==> src/rtl/imm_pkg.sv <==
// Shared definitions for the immediate/target sequencer: format codes, FSM
// states, SPARC field positions and the format decoder.
package imm_pkg;

  localparam int OP_HI  = 31;
  localparam int OP2_HI = 24;
  localparam int I_BIT  = 13;

  typedef enum logic [2:0] {
    FMT_SIMM13 = 3'd0,
    FMT_DISP22 = 3'd1,
    FMT_DISP30 = 3'd2,
    FMT_SETHI  = 3'd3,
    FMT_NONE   = 3'd4
  } fmt_e;

  typedef enum logic [1:0] {
    IDLE = 2'd0,
    EXT  = 2'd1,
    CALC = 2'd2,
    HOLD = 2'd3
  } state_e;

  function automatic fmt_e decode_fmt(input logic [31:0] instr);
    logic [1:0] op;
    logic [2:0] op2;
    logic       ibit;
    fmt_e       f;
    op   = instr[OP_HI -: 2];
    op2  = instr[OP2_HI -: 3];
    ibit = instr[I_BIT];
    f    = FMT_NONE;
    if (op == 2'b01)
      f = FMT_DISP30;
    else if (op == 2'b00 && op2 == 3'b010)
      f = FMT_DISP22;
    else if (op == 2'b00 && op2 == 3'b100)
      f = FMT_SETHI;
    else if (op[1] && ibit)
      f = FMT_SIMM13;
    return f;
  endfunction

endpackage

==> src/rtl/imm_ext_unit.sv <==
// Combinational width-selectable extender: picks the immediate field named
// by the format code and sign- or zero-fills it to the datapath width.
module imm_ext_unit
  import imm_pkg::*;
#(
  parameter int DW = 32
) (
  input  logic [31:0]   instr,
  input  logic [2:0]    fmt,
  output logic [DW-1:0] imm_ext
);

  // The op field only matters to the decoder, never to the extension itself.
  logic unused_op;
  assign unused_op = ^instr[31:30];

  always_comb begin
    imm_ext = '0;
    unique case (fmt)
      FMT_SIMM13: imm_ext = {{(DW-13){instr[12]}}, instr[12:0]};
      FMT_DISP22: imm_ext = {{(DW-22){instr[21]}}, instr[21:0]};
      FMT_DISP30: imm_ext = {{(DW-30){instr[29]}}, instr[29:0]};
      FMT_SETHI:  imm_ext = {instr[21:0], {(DW-22){1'b0}}};
      default:    imm_ext = '0;
    endcase
  end

endmodule

==> src/rtl/imm_target_seq.sv <==
// Four-state sequencer: accept instr/pc, extend the immediate, form the
// PC-relative target, then hold the result until the consumer takes it.
module imm_target_seq
  import imm_pkg::*;
#(
  parameter int DW = 32
) (
  input  logic          clk,
  input  logic          reset_n,
  input  logic          in_valid,
  output logic          in_ready,
  input  logic [31:0]   instr,
  input  logic [DW-1:0] pc,
  output logic          out_valid,
  input  logic          out_ready,
  output logic [2:0]    fmt,
  output logic [DW-1:0] imm_ext,
  output logic [DW-1:0] target
);

  state_e        state, state_next;
  logic          accept;
  logic [31:0]   instr_p0;
  logic [DW-1:0] pc_p0;
  fmt_e          fmt_p0;
  logic [DW-1:0] ext_val;
  logic [DW-1:0] imm_p1;
  logic [DW-1:0] target_p2;

  // Word-aligned displacement: the offset is scaled by 4 in signed arithmetic
  // and the sum wraps modulo 2^DW.
  function automatic logic [DW-1:0] calc_target(input logic [DW-1:0] base,
                                                input logic [DW-1:0] imm,
                                                input fmt_e          f);
    logic signed [DW-1:0] off;
    logic        [DW-1:0] sum;
    off = $signed(imm) <<< 2;
    sum = base + $unsigned(off);
    if (f == FMT_DISP22 || f == FMT_DISP30)
      return sum;
    return base;
  endfunction

  assign accept = in_valid && (state == IDLE);

  always_ff @(posedge clk) begin
    if (!reset_n)
      state <= IDLE;
    else
      state <= state_next;
  end

  always_comb begin
    state_next = state;
    unique case (state)
      IDLE:    if (in_valid) state_next = EXT;
      EXT:     state_next = CALC;
      CALC:    state_next = HOLD;
      HOLD:    if (out_ready) state_next = IDLE;
      default: state_next = IDLE;
    endcase
  end

  always_comb begin
    in_ready  = (state == IDLE);
    out_valid = (state == HOLD);
  end

  // Stage p0: capture the accepted instruction and its address.
  always_ff @(posedge clk) begin
    if (accept) begin
      instr_p0 <= instr;
      pc_p0    <= pc;
    end
  end

  imm_ext_unit #(.DW(DW)) u_ext (
    .instr   (instr_p0),
    .fmt     (fmt_p0),
    .imm_ext (ext_val)
  );

  // Stages p1/p2: extended immediate in EXT, target in CALC; both cleared on
  // reset so a discarded instruction leaves no trace on the outputs.
  always_ff @(posedge clk) begin
    if (!reset_n) begin
      fmt_p0    <= FMT_NONE;
      imm_p1    <= '0;
      target_p2 <= '0;
    end else begin
      if (accept)
        fmt_p0 <= decode_fmt(instr);
      if (state == EXT)
        imm_p1 <= ext_val;
      if (state == CALC)
        target_p2 <= calc_target(pc_p0, imm_p1, fmt_p0);
    end
  end

  assign fmt     = fmt_p0;
  assign imm_ext = imm_p1;
  assign target  = target_p2;

endmodule

==> config.mk <==
export PLATFORM = ihp-sg13g2
export DESIGN_NAME = imm_target_seq
export DESIGN_NICKNAME = d
export VERILOG_FILES = /design/src/rtl/imm_pkg.sv /design/src/rtl/imm_ext_unit.sv /design/src/rtl/imm_target_seq.sv
export SDC_FILE = /design/constraint.sdc
export NUM_CORES = 1
export LEC_CHECK = 0
export ABC_CLOCK_PERIOD_IN_PS = 2200
export BUFFER_PORTS_ARGS = -buffer_cell sg13g2_buf_4
export CELL_PAD_IN_SITES_DETAIL_PLACEMENT = 1
export CELL_PAD_IN_SITES_GLOBAL_PLACEMENT = 1
export CORE_UTILIZATION = 46
export DETAILED_ROUTE_END_ITERATION = 8
export GPL_ROUTABILITY_DRIVEN = 0
export PLACE_DENSITY_LB_ADDON = 0.1
export SKIP_CTS_REPAIR_TIMING = 1
export SLEW_MARGIN = 25
export SYNTH_ARGS = -nofsm -noshare
export SYNTH_HDL_FRONTEND = slang
export SYNTH_SLANG_ARGS = --single-unit
==> constraint.sdc <==
create_clock -name clk -period 2.2 [get_ports clk]
set_clock_uncertainty 0.15 [all_clocks]
set_input_delay 0.33 -clock clk [delete_from_list [all_inputs] [get_ports clk]]
set_output_delay 0.33 -clock clk [all_outputs]
set_load 0.02 [all_outputs]
[Word level (Yosys, flattened, before mapping)]
Cells that the tools add are included.
Storage, ports and cells
  output and inout bits: 69
  memories kept: 0
  register bits: 131
  memory bits (read-only): 0
  word-level logic and storage cells: 40
  RAM bits: 0
  input port bits: 68
  latch bits: 0
Cells by class
  divide/modulo/power cells: 0
  muxes and demuxes: 13
  multiply operators: 0
  reductions and logical operators: 9
  eq/ne operators: 11
  shift operators: 0
  add/sub/neg operators: 1
  bitwise logic cells: 0
  order comparisons: 0
Operators by type and width (count)
  $pmux 32 s4: 1
  $mux 32: 2
  $add 32x32->32: 1
  $mux 3: 4
  $eq 3x2->1 const B: 3
  $pmux 2 s4: 1
  $eq 2x1->1 const B: 2
  $eq 2x2->1 const B: 2
  $logic_and 1x1->1: 4
  $logic_not 2->1: 2
  $mux 2: 2
  $eq 3x1->1 const B: 1
  $eq 3x3->1 const B: 1
  $logic_not 3->1: 1
  $mux 1: 3
  $ne 2x1->1 const B: 1
  $ne 2x2->1 const B: 1
  $reduce_and 2->1: 1
  $logic_or 1x1->1: 1

[Logic depth before layout (Yosys ltp)]
Gate-level depths: netlist of the first run.
  depth after elaboration: 6
  mapped depth: 14
  gate-level depth less buffers: 11

[Hierarchy]
A second synthesis of the first run with hierarchy kept.
Second synthesis, totals
  cells, all modules: 928
  area, all modules: 14777.8 um^2
Modules (own cells, without submodules)
  imm_target_seq: times used 1, seq. area each 6515.5 um^2, area an instance 13681.9 um^2, cells an instance 827
  imm_ext_unit: times used 1, seq. area each 0.0 um^2, area an instance 1095.9 um^2, cells an instance 101

[Worst setup path before layout of the first run]
No wires, ideal clock.
  kind: register -> register
  from: reg imm_p1[2] (netlist: imm_ext[2])
  to: reg target_p2[21] (netlist: target[21])
  data required time: 1930 ps
  setup time: 120 ps
  arrival time: 1631 ps
  stages on the path, launching flop included: 14
  setup slack: 299 ps
  buffers on the path: 2
  clock period less this slack: 1901 ps
  cells stage by stage: dfrbpq_1 > nor2_2 > o21ai_1 > or3_1 > buf_4 > a221oi_1 > o21ai_1 > buf_4 > nor3_1 > o21ai_1 > o21ai_1 > xor2_1 > mux2_1 > nand3_1
Between the ends
  cells in the longest elaborated chain, start to end: 3
Ends and longest elaborated chain
  from (decl): line imm_target_seq.sv:27  | logic [DW-1:0] imm_p1;
  from (signal assigned): line imm_target_seq.sv:94  | imm_p1 <= ext_val;
  $add 32x32->32: line imm_target_seq.sv:38  | sum = base + $unsigned(off);
  $mux 32: line imm_target_seq.sv:39  | if (f == FMT_DISP22 || f == FMT_DISP30)
  $mux 32: line imm_target_seq.sv:41  | return base;
  to (signal assigned): line imm_target_seq.sv:96  | target_p2 <= calc_target(pc_p0, imm_p1, fmt_p0);
  to (decl): line imm_target_seq.sv:28  | logic [DW-1:0] target_p2;
Every way passes these cells. The select of a mux whose other input is x is not followed.
A chain may end at the register's enable or synchronous reset.

[Worst setup path in the final report of the first run]
  from: reg imm_p1[5] (netlist: imm_ext[5])
  to: reg target_p2[27] (netlist: target[27])
The elaborated chain is that of the path after synthesis.

==> results.rst, run 1 <==
.. list-table::
   :header-rows: 1

   * - Metric
     - Value
   * - Nature of the critical path startpoint
     - register
   * - Cell types occupying the most area after synthesis
     - dfrbpq_1 (46%), mux2_1 (9.7%), nor2_1 (5.3%), xnor2_1 (4.2%), o21ai_1 (4.1%)
   * - Die area
     - about 44,000 um^2
   * - Category of the most critical setup path
     - register to register
   * - Worst relative slew slack
     - between 80% and 90%
   * - Cell Pwr Density
     - between 400 and 500 nW/um^2
   * - Synth Register Bits
     - around 130
   * - Vias in the first global route
     - between 7,000 and 8,000
   * - Mean post-synth cell area
     - around 17 um^2
   * - DRC violation count after routing
     - 0
   * - Synth unique cells
     - 37
   * - H-tree level count
     - 5
   * - Area of the multi-input gates
     - about 6500 um^2
   * - Global-route congestion overflow total
     - 0
   * - Tap Cells
     - 0
   * - Number of DRC violations after detailed-routing iteration 0
     - 349
   * - WP data arrival
     - around 2.2 ns
   * - Run status
     - complete, but fails checks
   * - Wire length of the first global-routing pass
     - 51.9 mm
   * - Clock latency on the worst-skew pair
     - 0.37 ns
   * - Total track usage
     - between 10% and 20%
   * - Die extent in x
     - 210 um
   * - Cell with the most instances after synthesis
     - dfrbpq_1
   * - Number of buffers inserted during clock tree synthesis
     - 49
   * - Placeable core area
     - just under 30,000 um^2
   * - Synth top area share
     - around 46%
   * - Routed length per placed instance
     - between 20 and 30 um
   * - Fill cell total of the finished layout
     - ~1,900
   * - Largest net degree at the start of global routing
     - 17
   * - Final wirelength
     - between 30 and 40 mm
   * - Antenna fix cells
     - 0
   * - Port bufs
     - between 100 and 150
   * - Placed Instances
     - about 1,100
   * - Maximum clock insertion buffer count
     - 3
   * - Number of endpoints with negative hold slack in the final report
     - 0
   * - Syn Std Cell Area
     - roughly 14,000 um^2
   * - Slew @ Worst Pin
     - around 0.44 ns
   * - Final critical-path required period
     - between 2 and 2.5 ns
   * - Setup TNS Final
     - 0 ns
   * - Number of vias in the routed layout
     - a little under 7,000
   * - Height of the chip
     - 210 um
   * - Min-Delay Path Class
     - input pin to register
   * - Critical Path RT
     - around 2.3 ns
   * - Total Nets Final
     - 1,297
   * - Fraction of the yosys area taken by sequential cells
     - roughly 46%
   * - Setup repair after global routing missed its margin
     - yes
   * - Final std cells w/o fill
     - 1,230
   * - Per-cell via count in the routed design
     - between 5 and 6
   * - Violated checks
     - max-fanout violations
   * - Number of violations of the max-capacitance limit
     - 0
   * - Number of iterations in the first detailed-routing pass
     - 4
   * - Ys flop type
     - dfrbpq_1
   * - Utilization of the core after routing
     - 65.1%
   * - Worst VDD drop
     - ~0.0071 V
   * - Rows
     - 45
   * - Area growth, synth to finish
     - 37.7%
   * - Max Fanout on Critical Path
     - 7
   * - Crit-path cells
     - a22oi_1 -> o21ai_1 -> buf_2 -> nor4_2 -> nor4_2 -> o21ai_1 -> a21o_2 -> nand3_1 -> a21oi_2 -> xnor2_1 -> and4_1 -> nor3_2
   * - Slack of the worst reg-to-reg path
     - approximately 0.060 ns
   * - Number of routed nets with antenna violations
     - 0
   * - Tcrit/Tclk final
     - 97.3%
   * - Pins over their fanout limit
     - 1
   * - Cell at the slowest stage of the critical path
     - dfrbpq_1
   * - CTS sink count
     - 131
   * - Layout cell share with drive strength beyond 1
     - 18.0%
   * - Post-Synthesis Cells
     - between 800 and 900
   * - Effective utilization at floorplan
     - ~47%
   * - Setup violations, final
     - 0
   * - TritonCTS clock tree
     - built
   * - Leading cell types by count after synthesis
     - dfrbpq_1 (131), nor2_1 (103), mux2_1 (75)
   * - Capturing element type of the critical path
     - register
   * - Sequential cell area
     - 6420 um^2
   * - Total leakage power
     - slightly below 0.7 uW
   * - Warnings from Yosys
     - 1
   * - Final worst hold slack
     - approximately 0.02 ns
   * - Final total power
     - a little over 8000 uW
   * - Top cell type by total area after synthesis
     - dfrbpq_1
   * - Clock transition at path regs
     - ~0.030 ns
   * - Critical Path Max Stage Delay
     - about 0.24 ns
   * - Number of max-slew violations in the final report
     - 0
   * - Num ports
     - between 100 and 150
   * - Timing-limited maximum frequency
     - 467 MHz
   * - HPWL after detailed placement
     - 26.6 mm
   * - Cell at the root of the clock tree
     - buf_8
   * - Initial antenna violation count
     - 0
[layout by cell type (no fill, tap or decap), drive strengths merged, types with 16 or more instances in the layout]
cell	count
o21ai	64
a21oi	53
nand3	16
tiehi	131
xor2	17
buf	283
a22oi	24
nand2	62
mux2	75
nor3	35
nor2	107
dlygate4sd3	61
a221oi	18
xnor2	41
and2	17
inv	23
dfrbpq	131
[path summary, 6_finish.rpt]
check / cells past startpoint / end / startpoint
max: 12 / target[27] / imm_ext[5]
min: 2 / pc_p0[15] / pc[15]
max reg2reg: 12 / target[27] / imm_ext[5]
min reg2reg: 2 / instr_p0[24] / instr_p0[24]
[critical path: cells and delay by family, from the launching register on]
kind | cells | cell delay, ns
XOR/XNOR | 1 | 0.11
flip-flops | 1 | 0.24
AO/OA/AOI/OAI | 5 | 0.80
buffers and inverters | 1 | 0.11
AND/OR/NAND/NOR | 5 | 0.62
[report_power, final]
group / internal (uW) / switching, uW
Clock: 2160 / 903
Combinational: 602 / 558
Sequential: 3620 / 267
[layer usage]
| layer | share of wire [%] | global-route usage (%) | wire, um | vias to the layer above |
|---|---|---|---|---|
| Metal3 | 44 | 16.7 | 15500 | 83 |
| Metal5 | 0 | 0 | 0 | - |
| Metal2 | 55 | 25.4 | 19400 | 3243 |
| Metal1 | - | - | - | 3634 |
| Metal4 | 1.4 | 0.0400 | 507 | 0 |
[flip-flops by register name (all words and copies together), names as in the netlist]
signal	cells
state	2
pc_p0	32
target	32
imm_ext	32
instr_p0	30
fmt	3
[kinds of logic after synthesis]
logic type / after synthesis / synth area share (%)
AO/OA/AOI/OAI: 165 / 12.0
XOR/XNOR: 58 / 6.00
buffers and inverters: 112 / 7.79
flip-flops: 131 / 45.8
multiplexers: 75 / 9.71
other: 1 / 0.0518
AND/OR/NAND/NOR: 303 / 18.7
[area by class of cell]
cell class / count / share of cell area (%)
timing repair buffer: 295 / 19.5
clock buffer: 49 / 7.79
sequential: 131 / 33.3
clock inverter: 3 / 0.0846
inverter: 20 / 0.564
tie: 131 / 4.92
multi-input combinational: 601 / 33.9
[through the flow]
stage,cell area (um^2),setup WS [ns]
4_1_cts,18200,-0.0341
2_1_floorplan,15000,0.299
5_1_grt,19300,-0.0815
3_5_place_dp,16700,0.00503
3_3_place_gp,16700,0.0869
6_report,19300,0.0601
No activity file was read; power rests on OpenSTA's default activity.
==> run 2: changes to the inputs <==
--- a/config.mk
+++ b/config.mk
@@ -6,11 +6,11 @@
 export NUM_CORES = 1
 export LEC_CHECK = 0
 export ABC_CLOCK_PERIOD_IN_PS = 2200
-export BUFFER_PORTS_ARGS = -buffer_cell sg13g2_buf_4
 export CELL_PAD_IN_SITES_DETAIL_PLACEMENT = 1
 export CELL_PAD_IN_SITES_GLOBAL_PLACEMENT = 1
-export CORE_UTILIZATION = 46
+export CORE_UTILIZATION = 50
 export DETAILED_ROUTE_END_ITERATION = 8
+export DONT_BUFFER_PORTS = 1
 export GPL_ROUTABILITY_DRIVEN = 0
 export PLACE_DENSITY_LB_ADDON = 0.1
 export SKIP_CTS_REPAIR_TIMING = 1
==> run 2 against run 1 <==
The flow finishes with violations (max-fanout violations, negative setup slack). Worst hold slack improved by 0.033 ns. Die area decreased by 6.7%. Final area decreased by 10%. Routed wire length decreased by 1.0%. First-iteration DRC count decreased by 4.0%. Utilization decreased by 1.1 points. Sequential power increased by 1%. Clock-buffer cell count unchanged. Largest power group unchanged.
==> results.rst, run 2 (synthesis gave the netlist of run 1 again) <==
.. list-table::
   :header-rows: 1

   * - Metric
     - Value
   * - Port bufs
     - 0 (was 136)
   * - Pins over their fanout limit
     - 2 (was 1)
   * - Instance area at placement
     - 14,600 um^2 (was 16,700 um^2)
   * - Number of endpoints with negative hold slack in the final report
     - 0 (unchanged)
   * - Height of the chip
     - 202 um (was 210 um)
   * - Largest net degree at the start of global routing
     - 35 (was 17)
   * - Slew @ Worst Pin
     - 0.688 ns (was 0.445 ns)
   * - Total routed wire length on the Metal2 layer
     - 18.2 mm (was 19.4 mm)
   * - Antenna fix cells
     - 0 (unchanged)
   * - Routed length per placed instance
     - 31.9 um (was 28.8 um)
   * - Worst r2r src
     - pc_p0[13] (was imm_ext[5])
   * - Placeable core area
     - 27,200 um^2 (was 29,600 um^2)
   * - Setup violations, final
     - 1 (was 0)
   * - Number of buffers inserted during clock tree synthesis
     - 49 (unchanged)
   * - Area of the multi-input gates
     - 6520 um^2 (was 6540 um^2)
   * - Detail Route Metal4 WL
     - 1.29 mm (was 507 um)
   * - Number of routed nets with antenna violations
     - 0 (unchanged)
   * - Number of violations of the max-capacitance limit
     - 0 (unchanged)
   * - Initial antenna violation count
     - 0 (unchanged)
   * - Slack of the worst reg-to-reg path
     - -0.02 ns (was 0.06 ns)
   * - WP data arrival
     - 2.31 ns (was 2.24 ns)
   * - TritonCTS clock tree
     - built (unchanged)
   * - Critical Path RT
     - 2.29 ns (was 2.30 ns)
   * - Rows
     - 43 (was 45)
   * - Critical Path Max Stage Delay
     - 0.27 ns (was 0.24 ns)
   * - Cell at the root of the clock tree
     - buf_8 (unchanged)
   * - Number of max-slew violations in the final report
     - 0 (unchanged)
   * - Final critical-path setup slack
     - -0.0220 ns (was 0.0601 ns)
   * - DRC violation count after routing
     - 0 (unchanged)
   * - Tap Cells
     - 0 (unchanged)
   * - Capturing element type of the critical path
     - register (unchanged)
   * - H-tree level count
     - 5 (unchanged)
   * - HP Start
     - reset_n (was pc[15])
   * - Most used cell along the critical path
     - o21ai_1
   * - Effective utilization at floorplan
     - 51.6% (was 47.3%)
   * - Setup repair after global routing missed its margin
     - yes (unchanged)
   * - HPWL after detailed placement
     - 25.2 mm (was 26.6 mm)
   * - Number of iterations in the first detailed-routing pass
     - 6 (was 4)
   * - Num ports
     - 137 (unchanged)
   * - Total leakage power
     - 0.618 uW (was 0.673 uW)
   * - Clock latency on the worst-skew pair
     - 0.37 ns (about the same)
   * - Fill cell total of the finished layout
     - 1,717 (was 1,890)
   * - Leading cell types in the layout, fill and taps excluded
     - tiehi (131), dfrbpq_1 (125), nor2_1 (103), buf_1 (87), mux2_1 (75) (was buf_4 (140), tiehi (131), dfrbpq_1 (128), nor2_1 (103), buf_1 (83))
   * - Min-Delay Path Class
     - input pin to register (unchanged)
   * - Clock transition at path regs
     - 0.03 ns (about the same)
   * - Sequential cell area
     - 6430 um^2 (was 6420 um^2)
   * - Cell at the slowest stage of the critical path
     - nor4_1 (was dfrbpq_1)
   * - Worst Setup SP
     - pc_p0[13] (was imm_ext[5])
   * - Final instance area
     - 17,400 um^2 (was 19,300 um^2)
   * - Final critical-path required period
     - 2.22 ns (was 2.14 ns)
   * - Most common cell after layout, fill and taps aside
     - tiehi (was buf_4)
   * - Total track usage
     - 10.5% (was 10.3%)
   * - Vias in the first global route
     - 6,738 (was 7,363)
   * - Die extent in x
     - 202 um (was 210 um)
   * - Cell class contributing the biggest share of worst-path delay
     - simple AND/OR/NAND/NOR gates (was compound AO/OA/AOI/OAI gates)
   * - Maximum clock insertion buffer count
     - 3 (unchanged)
   * - Number of vias in the routed layout
     - 6,864 (was 6,960)
   * - Category of the most critical setup path
     - register to register (unchanged)
   * - Total Nets Final
     - 1,165 (was 1,297)
   * - Final worst hold slack
     - 0.0533 ns (was 0.0198 ns)
   * - Worst relative slew slack
     - 72.6% (was 82.3%)
   * - Wire length on Metal3
     - 15.5 mm (about the same)
   * - Wire length of the first global-routing pass
     - 49.1 mm (was 51.9 mm)
   * - Final wirelength
     - 35.0 mm (was 35.4 mm)
   * - Area growth, synth to finish
     - 23.9% (was 37.7%)
   * - CTS sink count
     - 131 (unchanged)
   * - Cell Pwr Density
     - 457 nW/um^2 (was 420 nW/um^2)
   * - Placement Setup Slack
     - 0.0441 ns (was 0.00503 ns)
   * - Count of buffer and inverter cells on the critical path
     - 1 (unchanged)
   * - Violated checks
     - max-fanout violations, negative setup slack (was max-fanout violations)
   * - Max Fanout on Critical Path
     - 6 (was 7)
   * - Crit-path cells
     - xor2_1 -> nand4_1 -> nor4_1 -> o21ai_1 -> o21ai_1 -> buf_2 -> nor3_1 -> o21ai_1 -> o21ai_1 -> xor2_1 -> mux2_1 -> nand3_1 (was a22oi_1 -> o21ai_1 -> buf_2 -> nor4_2 -> nor4_2 -> o21ai_1 -> a21o_2 -> nand3_1 -> a21oi_2 -> xnor2_1 -> and4_1 -> nor3_2)
   * - Nature of the critical path startpoint
     - register (unchanged)
   * - Per-cell via count in the routed design
     - 6.25 (was 5.66)
   * - Tcrit/Tclk final
     - 101% (was 97.3%)
   * - Global-route congestion overflow total
     - 0 (unchanged)
   * - Run status
     - complete, but fails checks (unchanged)
   * - Timing-limited maximum frequency
     - 450 MHz (was 467 MHz)
   * - Number of DRC violations after detailed-routing iteration 0
     - 335 (was 349)
   * - Worst VDD drop
     - 0.00520 V (was 0.00711 V)
   * - Die area
     - 41,000 um^2 (was 43,900 um^2)
   * - Layout cell share with drive strength beyond 1
     - 7.19% (was 18.0%)
## run 2: cell count changes in the layout (fill, tap and decap cells not counted), sizes merged
cell and delta:
dlygate4sd3 +8, buf -140
## run 2: final timing paths
path,depth (start not counted),to
max,12,target[21]
min,3,target[21]
max reg2reg,12,target[21]
min reg2reg,2,target[0]
## run 2: area by class of cell
cell class | instances | area share (%)
multi-input cells | 601 | 37.6
flip-flops and latches | 131 | 37.0
inverters | 20 | 0.627
repair buffers | 163 | 10.6
tie cells | 131 | 5.47
clock inverters | 3 | 0.0940
clock buffers | 49 | 8.66
## run 2: tightest hold or removal path, delay by kind of cell
kind             cells  cell delay, ns
AND/OR/NAND/NOR      3            0.19
## run 2: where the power goes
part	total, uW	switching [uW]	internal (uW)
clock	3060	899	2160
combinational	939	482	457
sequential	3940	318	3620
## run 2: metal layers
layer   GRT usage [%]  vias to the layer above  part of all wire (%)
Metal2           25.2                     3290                    52
Metal1              -                     3378                     -
Metal3           17.3                      196                    44
Metal4          0.367                        0                   3.7
Metal5              0                        -                     0
## run 2: through the flow
| step | cells | total power [uW] | util [%] | setup TNS [ns] |
|---|---|---|---|---|
| 2_1_floorplan | 975 | 4590 | - | 0 |
| 3_3_place_gp | 967 | 4720 | 53.8 | 0 |
| 3_5_place_dp | 967 | 4770 | 53.8 | 0 |
| 4_1_cts | 1019 | 7820 | 59.4 | -0.00120 |
| 5_1_grt | 1098 | 8210 | 64.0 | -0.351 |
| 6_report | 1098 | 7930 | 64.0 | -0.0220 |
